===== src/rtl/hazard_pkg.sv =====
// Shared types and helpers for the hazard/forwarding unit.
package hazard_pkg;

  // Widest register address a scoreboard entry can carry; narrower
  // addresses are zero-extended into it.
  localparam int MAX_REG_AW = 8;

  // Forward code meaning "take the operand from the register file".
  localparam int FWD_RF = 0;

  typedef logic [MAX_REG_AW-1:0] sb_rd_t;

  // One in-flight instruction tracked after decode.
  typedef struct packed {
    logic   valid;
    sb_rd_t rd;
    logic   we;
    logic   is_load;
  } sb_entry_t;

  // Width of a forward select able to encode 0 (regfile) .. depth.
  function automatic int fwd_width(input int depth);
    return $clog2(depth + 1);
  endfunction

endpackage


===== src/rtl/src_forward_select.sv =====
// Per-source operand match: finds the youngest in-flight writer of one
// source register, encodes its forward select and flags a load-use hazard
// when that writer is a load whose data is not yet forwardable.
module src_forward_select
  import hazard_pkg::*;
#(
  parameter int DEPTH      = 3,
  parameter int LOAD_AVAIL = 2,
  parameter int REG_AW     = 4,
  parameter int FW         = 2
) (
  input  sb_entry_t [DEPTH-1:0] entries,
  input  logic [REG_AW-1:0]     src,
  input  logic                  use_src,
  output logic [FW-1:0]         fwd,
  output logic                  hazard
);

  logic [DEPTH-1:0] match;

  genvar gi;
  generate
    for (gi = 0; gi < DEPTH; gi++) begin : g_match
      assign match[gi] = entries[gi].valid & entries[gi].we & use_src &
                         (entries[gi].rd == sb_rd_t'(src));
    end
  endgenerate

  // Scan oldest to youngest so the lowest matching index is the one kept.
  always_comb begin
    fwd    = FW'(FWD_RF);
    hazard = 1'b0;
    for (int i = DEPTH - 1; i >= 0; i--) begin
      if (match[i]) begin
        fwd    = FW'(i + 1);
        hazard = entries[i].is_load && (i < LOAD_AVAIL);
      end
    end
  end

endmodule


===== src/rtl/hazard_scoreboard.sv =====
// Hazard and forwarding unit: a shift-register scoreboard of in-flight
// destinations drives fetch stall, decode flush, execute bubble and
// per-source forward selects, plus saturating stall/flush counters.
module hazard_scoreboard
  import hazard_pkg::*;
#(
  parameter int NUM_REGS   = 16,
  parameter int REG_AW     = $clog2(NUM_REGS),
  parameter int DEPTH      = 3,
  parameter int LOAD_AVAIL = 2,
  parameter int CNT_W      = 16,
  parameter int FW         = fwd_width(DEPTH)
) (
  input  logic                clk,
  input  logic                reset,
  input  logic                dec_valid,
  input  logic [REG_AW-1:0]   dec_rs1,
  input  logic [REG_AW-1:0]   dec_rs2,
  input  logic                dec_use_rs1,
  input  logic                dec_use_rs2,
  input  logic [REG_AW-1:0]   dec_rd,
  input  logic                dec_we,
  input  logic                dec_is_load,
  input  logic                branch_taken,
  output logic                stall_f,
  output logic                flush_d,
  output logic                bubble_e,
  output logic [FW-1:0]       fwd_a,
  output logic [FW-1:0]       fwd_b,
  output logic [NUM_REGS-1:0] busy,
  output logic [CNT_W-1:0]    stall_cnt,
  output logic [CNT_W-1:0]    flush_cnt
);

  sb_entry_t [DEPTH-1:0] sb_reg;
  sb_entry_t             new_entry;
  logic                  hazard_a;
  logic                  hazard_b;
  logic                  hazard;
  logic                  issue;

  src_forward_select #(
    .DEPTH(DEPTH), .LOAD_AVAIL(LOAD_AVAIL), .REG_AW(REG_AW), .FW(FW)
  ) u_sel_a (
    .entries(sb_reg), .src(dec_rs1), .use_src(dec_use_rs1),
    .fwd(fwd_a), .hazard(hazard_a)
  );

  src_forward_select #(
    .DEPTH(DEPTH), .LOAD_AVAIL(LOAD_AVAIL), .REG_AW(REG_AW), .FW(FW)
  ) u_sel_b (
    .entries(sb_reg), .src(dec_rs2), .use_src(dec_use_rs2),
    .fwd(fwd_b), .hazard(hazard_b)
  );

  assign hazard = hazard_a | hazard_b;

  // Pipeline control: a taken branch overrides any pending load-use stall.
  always_comb begin
    stall_f  = 1'b0;
    flush_d  = 1'b0;
    bubble_e = 1'b0;
    if (branch_taken) begin
      flush_d  = 1'b1;
      bubble_e = 1'b1;
    end else if (hazard && dec_valid) begin
      stall_f  = 1'b1;
      bubble_e = 1'b1;
    end
  end

  assign issue = dec_valid & ~stall_f & ~branch_taken;

  // Entry entering execute: decode fields on issue, otherwise a bubble.
  always_comb begin
    new_entry = '0;
    if (issue) begin
      new_entry.valid   = 1'b1;
      new_entry.rd      = sb_rd_t'(dec_rd);
      new_entry.we      = dec_we;
      new_entry.is_load = dec_is_load;
    end
  end

  // Scoreboard shift toward writeback; the oldest entry falls off.
  always_ff @(posedge clk or negedge reset) begin
    if (!reset) begin
      sb_reg <= '0;
    end else begin
      sb_reg[0] <= new_entry;
      for (int i = 1; i < DEPTH; i++) begin
        sb_reg[i] <= sb_reg[i-1];
      end
    end
  end

  // Pending-write bitmap derived from the registered scoreboard.
  always_comb begin
    busy = '0;
    for (int i = 0; i < DEPTH; i++) begin
      if (sb_reg[i].valid && sb_reg[i].we) begin
        busy[sb_reg[i].rd[REG_AW-1:0]] = 1'b1;
      end
    end
  end

  // Saturating event counters for stall and flush cycles.
  always_ff @(posedge clk or negedge reset) begin
    if (!reset) begin
      stall_cnt <= '0;
      flush_cnt <= '0;
    end else begin
      if (stall_f && (stall_cnt != '1)) stall_cnt <= stall_cnt + 1'b1;
      if (flush_d && (flush_cnt != '1)) flush_cnt <= flush_cnt + 1'b1;
    end
  end

endmodule


===== config.mk =====
export PLATFORM = ihp-sg13g2
export DESIGN_NAME = hazard_scoreboard
export DESIGN_NICKNAME = d
export VERILOG_FILES = /design/src/rtl/hazard_pkg.sv /design/src/rtl/src_forward_select.sv /design/src/rtl/hazard_scoreboard.sv
export SDC_FILE = /design/constraint.sdc
export NUM_CORES = 1
export LEC_CHECK = 0
export BUFFER_PORTS_ARGS = -buffer_cell sg13g2_buf_4
export CELL_PAD_IN_SITES_DETAIL_PLACEMENT = 1
export CELL_PAD_IN_SITES_GLOBAL_PLACEMENT = 1
export CORE_MARGIN = 20
export CORE_UTILIZATION = 40
export CTS_BUF_LIST = sg13g2_buf_16
export CTS_CLUSTER_DIAMETER = 150
export DETAILED_ROUTE_END_ITERATION = 6
export PLACE_DENSITY_LB_ADDON = 0.1
export SETUP_SLACK_MARGIN = 0.1
export SYNTH_ARGS = -nofsm -noshare
export SYNTH_HDL_FRONTEND = slang
export SYNTH_SLANG_ARGS = --single-unit

===== constraint.sdc =====
create_clock -name clk -period 3.1 [get_ports clk]
set_input_delay 0.31 -clock clk [delete_from_list [all_inputs] [get_ports clk]]
set_output_delay 0.31 -clock clk [all_outputs]
set_load 0.01 [all_outputs]

==> qor.yml, run 1 <==
ys.flop_type: "dfrbpq_1"
root_buffer: "buf_16"
ctsResizeCount: 0
grt_util_metal2: 0.168
grt_pass1_wl_mm: 17.3
hold_viol: 0
cp.arrival_ns: 1.60
rsz0062_at_grt: "no"
final.period_utilization: 0.615
globalRoutemetal3Util: 0.101
synth_seq_area_share: 0.496
die_h_microns: 153
drc: 0
first_pass_iters: 4
cts_buffer_depth: 2
status: "complete, no violations"
final_antenna_net_count: 0
hold_buffers: 0
crit_slowest_cell: "dfrbpq_1"
portBuffers: 74
setup-violations-final: 0
min_period_ns: 1.91
syn_inst: 295
rows: 29
cp_cell_sequence: "buf_1 > xor2_1 > nor3_2 > nand4_1 > a22oi_1 > a21oi_2 > buf_1 > buf_4"
grt_pass1_vias: 2521
clk_pin_slew_ns: 0.02
cp_num_buf_inv: 3
largest_reg_flops: 20
cp.required_ns: 2.79
end_kind: "primary output"
synthesis.nets: 315
globalRouteTotalUtil: 0.0650
synth_top_cell_by_area: "dfrbpq_1"
place.gp.congestion: 0.513
final.setup.worst_slack_ns: 1.19
synthTopCellsByArea: "dfrbpq_1 50%, xnor2_1 7.1%, xor2_1 6.8%, nand2_1 4.1%, a22oi_1 3.4%"
syn-cell-area_sq_um: 5140
drv_fanout: 0
startpoint_type: "flop"
slew_headroom: 0.869
p_leak_nw: 373
regArea_sq_um: 2550
tightest_slew_ns: 0.329
busiest_layer: "Metal2"
tapCellCount: 0
crit_top_cell: "buf_1"
postCtsSetupRepairBufs: 0
place_inst: 374
clock_latency_ns: 0.16
post-route-cell-area_sq_um: 6610
first_iter_violations: 93
synth_common_cells: "52 x dfrbpq_1, 29 x nand2_1, 25 x xnor2_1, 24 x xor2_1, 18 x and2_1"
fp.dieArea_sq_um: 23500
cts.sinks: 52
netlist.area_leader.share: 0.496
finClkSkew_ns: 0.00335
syn_to_final_growth_pct: 28.6
syn_avg_cell_area_sq_um: 17.4
report.final.slew_viol_count: 0
pre_cts_slack_ns: 1.32
start_util: 0.416
via_count: 2311
yosysWarnings: 1
p_per_area_nw_per_um2: 271
core_sq_um: 12400
max_cap_viol_count: 0
hold_slack_ns: 0.206
path_max_fanout: 8
tns_ns: 0
peakVddDrop_uv: 3030
n_antenna_cell: 0
synth_most_common_cell: "dfrbpq_1"
wl_metal3_mm: 4.59
grt_max_degree: 9
fill_cells: 810
critical_path.top_delay_family: "buffers and inverters"
pin_count: 75
critPathMaxStageDelay_ns: 0.19
synth_seq_cells: 52
final_nets: 405
drive_gt1_frac: 0.235
critPathKind: "flop to primary output"
htree_levels: 3
metal4_usage: 0
metal2_length_mm: 6.34
cts_buffers: 9
fmaxAchievable_mhz: 525
gr-total-overflow: 0
multi_input_area_sq_um: 2410
wl_per_cell_microns: 28.5
wl_metal4_microns: 89
hpwl_mm: 9.01
synth_cell_type_count: 31
place_area_sq_um: 6180
fin_cells: 387
antenna_found_initial: 0
hold_path_class: "flop to flop"
wirelength_mm: 11.0
viasPerCell: 5.97
die_x_microns: 153
cts_tree: "built"
==> metal layers <==
metal / share of wire / vias to the layer above
Metal5: 0 / -
Metal4: 0.0081 / 0
Metal3: 0.42 / 15
Metal2: 0.58 / 1054
Metal1: - / 1242
==> layout make-up <==
type                       count  area share
clock buffer                   9      0.0618
inverter                      11     0.00906
timing repair buffer          86       0.176
multi-input combinational    225       0.365
clock inverter                 4     0.00329
sequential                    52       0.386
==> worst paths after layout <==
| path | from | depth (start not counted) | endpoint | slack [ns] |
|---|---|---|---|---|
| min in group asynchronous | reset | 1 | stall_cnt[14] | 0.34 |
| max in group asynchronous | reset | 4 | flush_cnt[3] | 2.01 |
| min reg2reg | sb_reg[0] | 0 | sb_reg[11] | 0.21 |
| max reg2reg | sb_reg[5] | 9 | stall_cnt[12] | 1.41 |
| min | sb_reg[0] | 0 | sb_reg[11] | 0.21 |
| max | sb_reg[5] | 8 | stall_f | 1.19 |
==> logic make-up after synthesis <==
group,synth area share
and+or+nand+nor,0.249
DFF,0.496
muxes,0.00706
AOI/OAI and AO/OA,0.0744
buffers and inverters,0.0357
xor gates and xnor gates,0.138
==> worst register-to-register path, stage delays in order, from the launching register on <==
cell,delay (ns)
dfrbpq_1,0.19
buf_1,0.16
xor2_1,0.13
nor3_2,0.12
and4_1,0.20
o21ai_1,0.11
a21oi_2,0.17
buf_1,0.20
nand4_1,0.17
xnor2_1,0.12
==> cell usage in the layout, fill, tap and decap left out, types with 2 or more instances in the layout <==
cell	netlist	layout
a21oi_1	8	8
and2_1	18	18
o21ai_1	12	12
buf_1	3	12
nor2_1	14	14
inv_1	11	15
nand4_1	15	15
dfrbpq_1	52	52
nand3b_1	3	3
nand2b_1	7	7
xnor2_1	25	25
nor3_2	2	2
xor2_1	24	24
nor2b_1	8	8
and4_1	5	5
mux2_1	2	2
and3_1	5	5
buf_4	0	74
a22oi_1	16	16
nor3_1	9	9
nand3_1	16	16
nand2_1	29	29
buf_16	1	9
==> power by group <==
group	internal (mW)	switching (mW)	total, mW
Sequential	0.980	0.0379	1.02
Clock	0.425	0.189	0.615
Combinational	0.0904	0.0687	0.159
Total	1.50	0.296	1.79
==> stage by stage <==
step	power, mW	utilization
after CTS	1.81	0.534
after detailed placement	1.19	0.500
after floorplan	1.09	-
after global routing	1.85	0.534
after global placement	1.18	0.500
final	1.79	0.534
Note: power is estimated with default switching activity, not from simulation.
==> inputs of run 2 (changes only) <==
==> constraint.sdc (replaced) <==
create_clock -name clk -period 1.97 [get_ports clk]
set_input_delay 0.197 -clock clk [delete_from_list [all_inputs] [get_ports clk]]
set_output_delay 0.197 -clock clk [all_outputs]
set_load 0.01 [all_outputs]
==> run 2 against run 1 <==
Compared with the run above: routed wire length grew 1.5%; combinational power increased by 58%; non-clock buffer count is 3 higher; global-route usage grew 0.20 points; count of clock-buffer cells in the layout unchanged; largest power group unchanged; sequential power up 57%; first-iteration DRC count is 7.5% lower; critical path depth decreased by 1; cell area increased by 0.36%; worst setup slack worse by 0.95 ns; cell count rose by 0.78%.
==> qor.yml, run 2 (synthesis results as in run 1) <==
hold_start: "dec_rd[1]"
drc: 0  # unchanged
grt_pass1_wl_mm: 17.6  # +1.7%
grt_util_metal2: 0.174  # +0.00621
cts_buffers: 9  # unchanged
final_antenna_net_count: 0  # unchanged
r2r-end: "stall_cnt[12]"
place_area_sq_um: 6190  # +0.12%
slew_headroom: 0.856  # -0.0125
fill_cells: 805  # -0.62%
syn_to_final_growth_pct: 29.0
cp_num_buf_inv: 2  # -1
pre_cts_slack_ns: 0.349  # -0.975 ns
max_cap_viol_count: 0  # unchanged
post-route-cell-area_sq_um: 6630  # +0.36%
rows: 29  # unchanged
hpwl_mm: 8.86  # -1.6%
final_common_cell: "buf_4"
r2r-start: "sb_reg[13]"
htree_levels: 3  # unchanged
metal4_usage: 0  # unchanged
hold_buffers: 0  # unchanged
peakVddDrop_uv: 4030  # +33%
tightest_slew_ns: 0.360  # +0.0313 ns
p_per_area_nw_per_um2: 426  # +57%
gr-total-overflow: 0  # unchanged
cts_tree: "built"
startpoint_type: "flop"
metal2_length_mm: 6.28  # -0.98%
final_cell_mix: "74 x buf_4, 52 x dfrbpq_1, 29 x nand2_1"
fin_cells: 390  # +0.78%
cts.sinks: 52  # unchanged
start_util: 0.416  # unchanged
final_nets: 408  # +0.74%
min_period_ns: 1.73
largest_reg_flops: 20  # unchanged
multi_input_area_sq_um: 2410  # unchanged
first_pass_iters: 4  # unchanged
via_count: 2361  # +2.2%
fp.dieArea_sq_um: 23500  # unchanged
critPathMaxStageDelay_ns: 0.23  # +0.04 ns
globalRouteTotalUtil: 0.0671  # +0.00202
p_total_mw: 2.83  # +58%
r2r_setup_slack_ns: 0.37  # -1.04 ns
hold_viol: 0  # unchanged
portBuffers: 74  # unchanged
pin_count: 75  # unchanged
place_inst: 375  # +0.27%
tapCellCount: 0  # unchanged
regArea_sq_um: 2550  # unchanged
critical_path.top_delay_family: "simple AND/OR/NAND/NOR gates"
wl_metal3_mm: 4.77  # +3.9%
finClkSkew_ns: 0.00294  # -0.000410 ns
clock_latency_ns: 0.16  # about the same
end_kind: "primary output"
reg2reg_depth: 8  # -1
drv_fanout: 0  # unchanged
first_iter_violations: 86  # -7.5%
hold_path_class: "input pin to flop"
grt_pass1_vias: 2570  # +1.9%
root_buffer: "buf_16"
setup-violations-final: 0  # unchanged
core_sq_um: 12400  # unchanged
die_x_microns: 153  # unchanged
antenna_found_initial: 0  # unchanged
die_h_microns: 153  # unchanged
report.final.slew_viol_count: 0  # unchanged
rsz0062_at_grt: "no"
wirelength_mm: 11.2  # +1.5%
place.gp.congestion: 0.516  # +0.49%
tns_ns: 0  # unchanged
final.setup.worst_slack_ns: 0.242  # -0.952 ns
critPathKind: "flop to primary output"
hold_end: "sb_reg[3]"
globalRoutemetal3Util: 0.103  # +0.00237
grt_max_degree: 9  # unchanged
busiest_layer: "Metal2"
cts_buffer_depth: 2  # unchanged
whs_path_depth: 2  # +2
clk_pin_slew_ns: 0.02  # about the same
p_leak_nw: 373  # about the same
n_antenna_cell: 0  # unchanged
wl_per_cell_microns: 28.7  # +0.73%
fmaxAchievable_mhz: 579
final.period_utilization: 0.877
wl_metal4_microns: 138  # +55%
cp_cell_sequence: "xor2_1 > nor4_2 > and4_1 > a22oi_1 > a21oi_2 > buf_1 > buf_4"
cp.required_ns: 1.77  # -1.02 ns
cp.arrival_ns: 1.53  # -0.07 ns
drive_gt1_frac: 0.236  # +0.000755
crit_slowest_cell: "dfrbpq_1"
status: "complete, no violations"
viasPerCell: 6.05  # +1.4%
path_max_fanout: 8  # unchanged
==> run 2: cell types whose count changed in the layout (fill, tap and decap cells not counted) <==
| cell | before | now |
|---|---|---|
| buf_1 | 12 | 14 |
| buf_2 | 0 | 1 |
==> run 2: worst max-delay path by stage <==
stage                          start            end  slack, ns  depth (start not counted)
after floorplan            sb_reg[5]  stall_cnt[14]       0.63                          9
after global placement    dec_rs1[1]  stall_cnt[11]       0.40                          9
after detailed placement  dec_rs1[1]  stall_cnt[12]       0.35                          9
after CTS                  sb_reg[2]        stall_f       0.19                          7
after global routing      sb_reg[15]        stall_f       0.10                          7
final                     sb_reg[13]        stall_f       0.24                          7
==> run 2: per-stage QoR <==
step,hold slack (ns),utilization
CTS,0.167,0.535
floorplan,0.194,-
detailed placement,0.205,0.500
global route,0.159,0.536
finish,0.180,0.536
global placement,0.201,0.500
==> run 2: repair_timing <==
item | 4_1_cts | 5_1_grt
resized for setup | 0 | 0
endpoints found under the setup margin | 0 | 1
setup buffers | 0 | 2
==> run 2: power by group <==
| group | internal, mW | total [mW] | switching, mW |
|---|---|---|---|
| clock | 0.670 | 0.972 | 0.302 |
| combinational | 0.143 | 0.252 | 0.109 |
| sequential | 1.54 | 1.60 | 0.0604 |
==> run 2: area by class of cell <==
cell class                 count  area share
sequential                    52       0.384
multi-input combinational    225       0.363
clock inverter                 4     0.00328
clock buffer                   9      0.0616
timing repair buffer          89       0.179
inverter                      11     0.00903
==> run 2: per-layer routing <==
| layer | share of wire | up-vias |
|---|---|---|
| Metal3 | 0.43 | 28 |
| Metal1 | - | 1248 |
| Metal4 | 0.012 | 0 |
| Metal5 | 0 | - |
| Metal2 | 0.56 | 1085 |
==> inputs of run 3 (changes only) <==
--- a/config.mk
+++ b/config.mk
@@ -9,9 +9,10 @@
 export CELL_PAD_IN_SITES_DETAIL_PLACEMENT = 1
 export CELL_PAD_IN_SITES_GLOBAL_PLACEMENT = 1
 export CORE_MARGIN = 20
-export CORE_UTILIZATION = 40
+export CORE_UTILIZATION = 43
 export CTS_BUF_LIST = sg13g2_buf_16
 export CTS_CLUSTER_DIAMETER = 150
+export CTS_CLUSTER_SIZE = 8
 export DETAILED_ROUTE_END_ITERATION = 6
 export PLACE_DENSITY_LB_ADDON = 0.1
 export SETUP_SLACK_MARGIN = 0.1
==> run 3 against run 2 <==
Compared with the run above: clock power rose by 0.4%; clock skew rose by 0.0016 ns; die area fell by 5.2%; combinational power barely moved; fmax rose by 1.9%; worst setup slack improved by 0.033 ns; critical path depth did not move; largest cell class unchanged.
==> qor.yml, run 3 (synthesis results as in run 1) <==
ctsResizeCount: 0  # unchanged
hpwl_mm: 9.03  # +2.0%
fmaxAchievable_mhz: 590  # +1.9%
die_x_microns: 149  # -2.6%
rows: 28  # -3.4%
max_cap_viol_count: 0  # unchanged
regArea_sq_um: 2550  # unchanged
n_antenna_cell: 0  # unchanged
final_antenna_net_count: 0  # unchanged
grt_pass1_vias: 2553  # -0.66%
htree_levels: 3  # unchanged
cts_buffers: 9  # unchanged
peakVddDrop_uv: 5270  # +31%
wirelength_mm: 11.1  # -0.53%
place.gp.congestion: 0.511  # -0.89%
clk_pin_slew_ns: 0.02  # about the same
pre_cts_slack_ns: 0.301  # -0.0478 ns
wl_metal3_mm: 4.84  # +1.4%
cts.sinks: 52  # unchanged
r2r_setup_slack_ns: 0.32  # -0.05 ns
metal2_length_mm: 6.13  # -2.3%
via_count: 2393  # +1.4%
rsz0062_at_grt: "no"
critPathKind: "flop to primary output"
finClkSkew_ns: 0.00450  # +0.00156 ns
p_leak_nw: 319  # -15%
hold_viol: 0  # unchanged
setup-violations-final: 0  # unchanged
p_total_mw: 2.83  # +0.15%
clock_latency_ns: 0.16  # about the same
p_per_area_nw_per_um2: 428  # +0.40%
top_layer: "Metal4"
portBuffers: 74  # unchanged
critPathMaxStageDelay_ns: 0.27  # +0.04 ns
viasPerCell: 6.17  # +1.9%
core_sq_um: 11500  # -6.7%
syn_to_final_growth_pct: 28.7
fin_cells: 388  # -0.51%
start_util: 0.446  # +0.0300
largest_reg_flops: 20  # unchanged
die_h_microns: 149  # -2.6%
tightest_slew_ns: 0.341  # -0.0191 ns
drv_fanout: 0  # unchanged
report.final.slew_viol_count: 0  # unchanged
tns_ns: 0  # unchanged
fill_cells: 749  # -7.0%
min_period_ns: 1.70  # -0.0326 ns
final_nets: 406  # -0.49%
gr-total-overflow: 0  # unchanged
grt_pass1_wl_mm: 17.3  # -1.8%
first_pass_iters: 4  # unchanged
postCtsSetupRepairBufs: 0  # unchanged
final_common_cell: "buf_4"
path_max_fanout: 8  # unchanged
place_inst: 375  # unchanged
tapCellCount: 0  # unchanged
hold_slack_ns: 0.186  # +0.00571 ns
startpoint_type: "flop"
cts_tree: "built"
crit_slowest_cell: "dfrbpq_1"
hold_path_class: "input pin to flop"
cts_buffer_depth: 2  # unchanged
grt_max_degree: 9  # unchanged
wl_metal4_microns: 156  # +13%
multi_input_area_sq_um: 2410  # unchanged
cp.arrival_ns: 1.50  # -0.03 ns
final.period_utilization: 0.861  # -0.0165
fp.dieArea_sq_um: 22300  # -5.2%
end_kind: "primary output"
globalRouteTotalUtil: 0.0698  # +0.00269
antenna_found_initial: 0  # unchanged
drc: 0  # unchanged
hold_buffers: 0  # unchanged
pin_count: 75  # unchanged
first_iter_violations: 107  # +24%
status: "complete, no violations"
slew_headroom: 0.864  # +0.00761
root_buffer: "buf_16"
wl_per_cell_microns: 28.7  # about the same
final_cell_mix: "74 x buf_4, 52 x dfrbpq_1, 29 x nand2_1"
cp.required_ns: 1.77  # about the same
final.setup.worst_slack_ns: 0.275  # +0.0326 ns
cp_cell_sequence: "xor2_1 > nor3_2 > nand4_1 > a22oi_1 > a21oi_2 > buf_1 > buf_4"
drive_gt1_frac: 0.235  # -0.00136
## run 3: final timing paths
check / cells past startpoint / endpoint / start
worst min-delay path: 2 / sb_reg[0] / dec_is_load
worst max register to register: 9 / stall_cnt[14] / sb_reg[13]
max in group asynchronous: 3 / sb_reg[27] / reset
worst min register to register: 0 / sb_reg[11] / sb_reg[0]
min in group asynchronous: 1 / stall_cnt[13] / reset
worst max-delay path: 7 / stall_f / sb_reg[2]
## run 3: worst max-delay path: cells and delay by family (launching register included)
family                 cells  cell delay (ns)
flip-flops                 1             0.27
buffers and inverters      2             0.28
AND/OR/NAND/NOR            2             0.33
XOR/XNOR                   1             0.12
AO/OA/AOI/OAI              2             0.33
## run 3: cell type report
class                           count  area share
Sequential cell                    52       0.385
Clock inverter                      4     0.00329
Inverter                           11     0.00905
Clock buffer                        9      0.0617
Multi-Input combinational cell    225       0.364
Timing Repair Buffer               87       0.177
## run 3: metrics by stage
step	area, sq um	utilization
2_1_floorplan	5140	-
3_3_place_gp	6190	0.536
3_5_place_dp	6190	0.536
4_1_cts	6620	0.574
5_1_grt	6620	0.574
6_report	6620	0.574
## run 3: layer usage
metal,vias up,GRT usage
Metal1,1244,-
Metal2,1120,0.182
Metal3,29,0.106
Metal4,0,0.000421
Metal5,-,0
## run 3: where the power goes
group          total [mW]  internal, mW  switching, mW
Sequential           1.60          1.54         0.0605
Combinational       0.253         0.142          0.110
Clock               0.976         0.670          0.306
Total                2.83          2.35          0.476
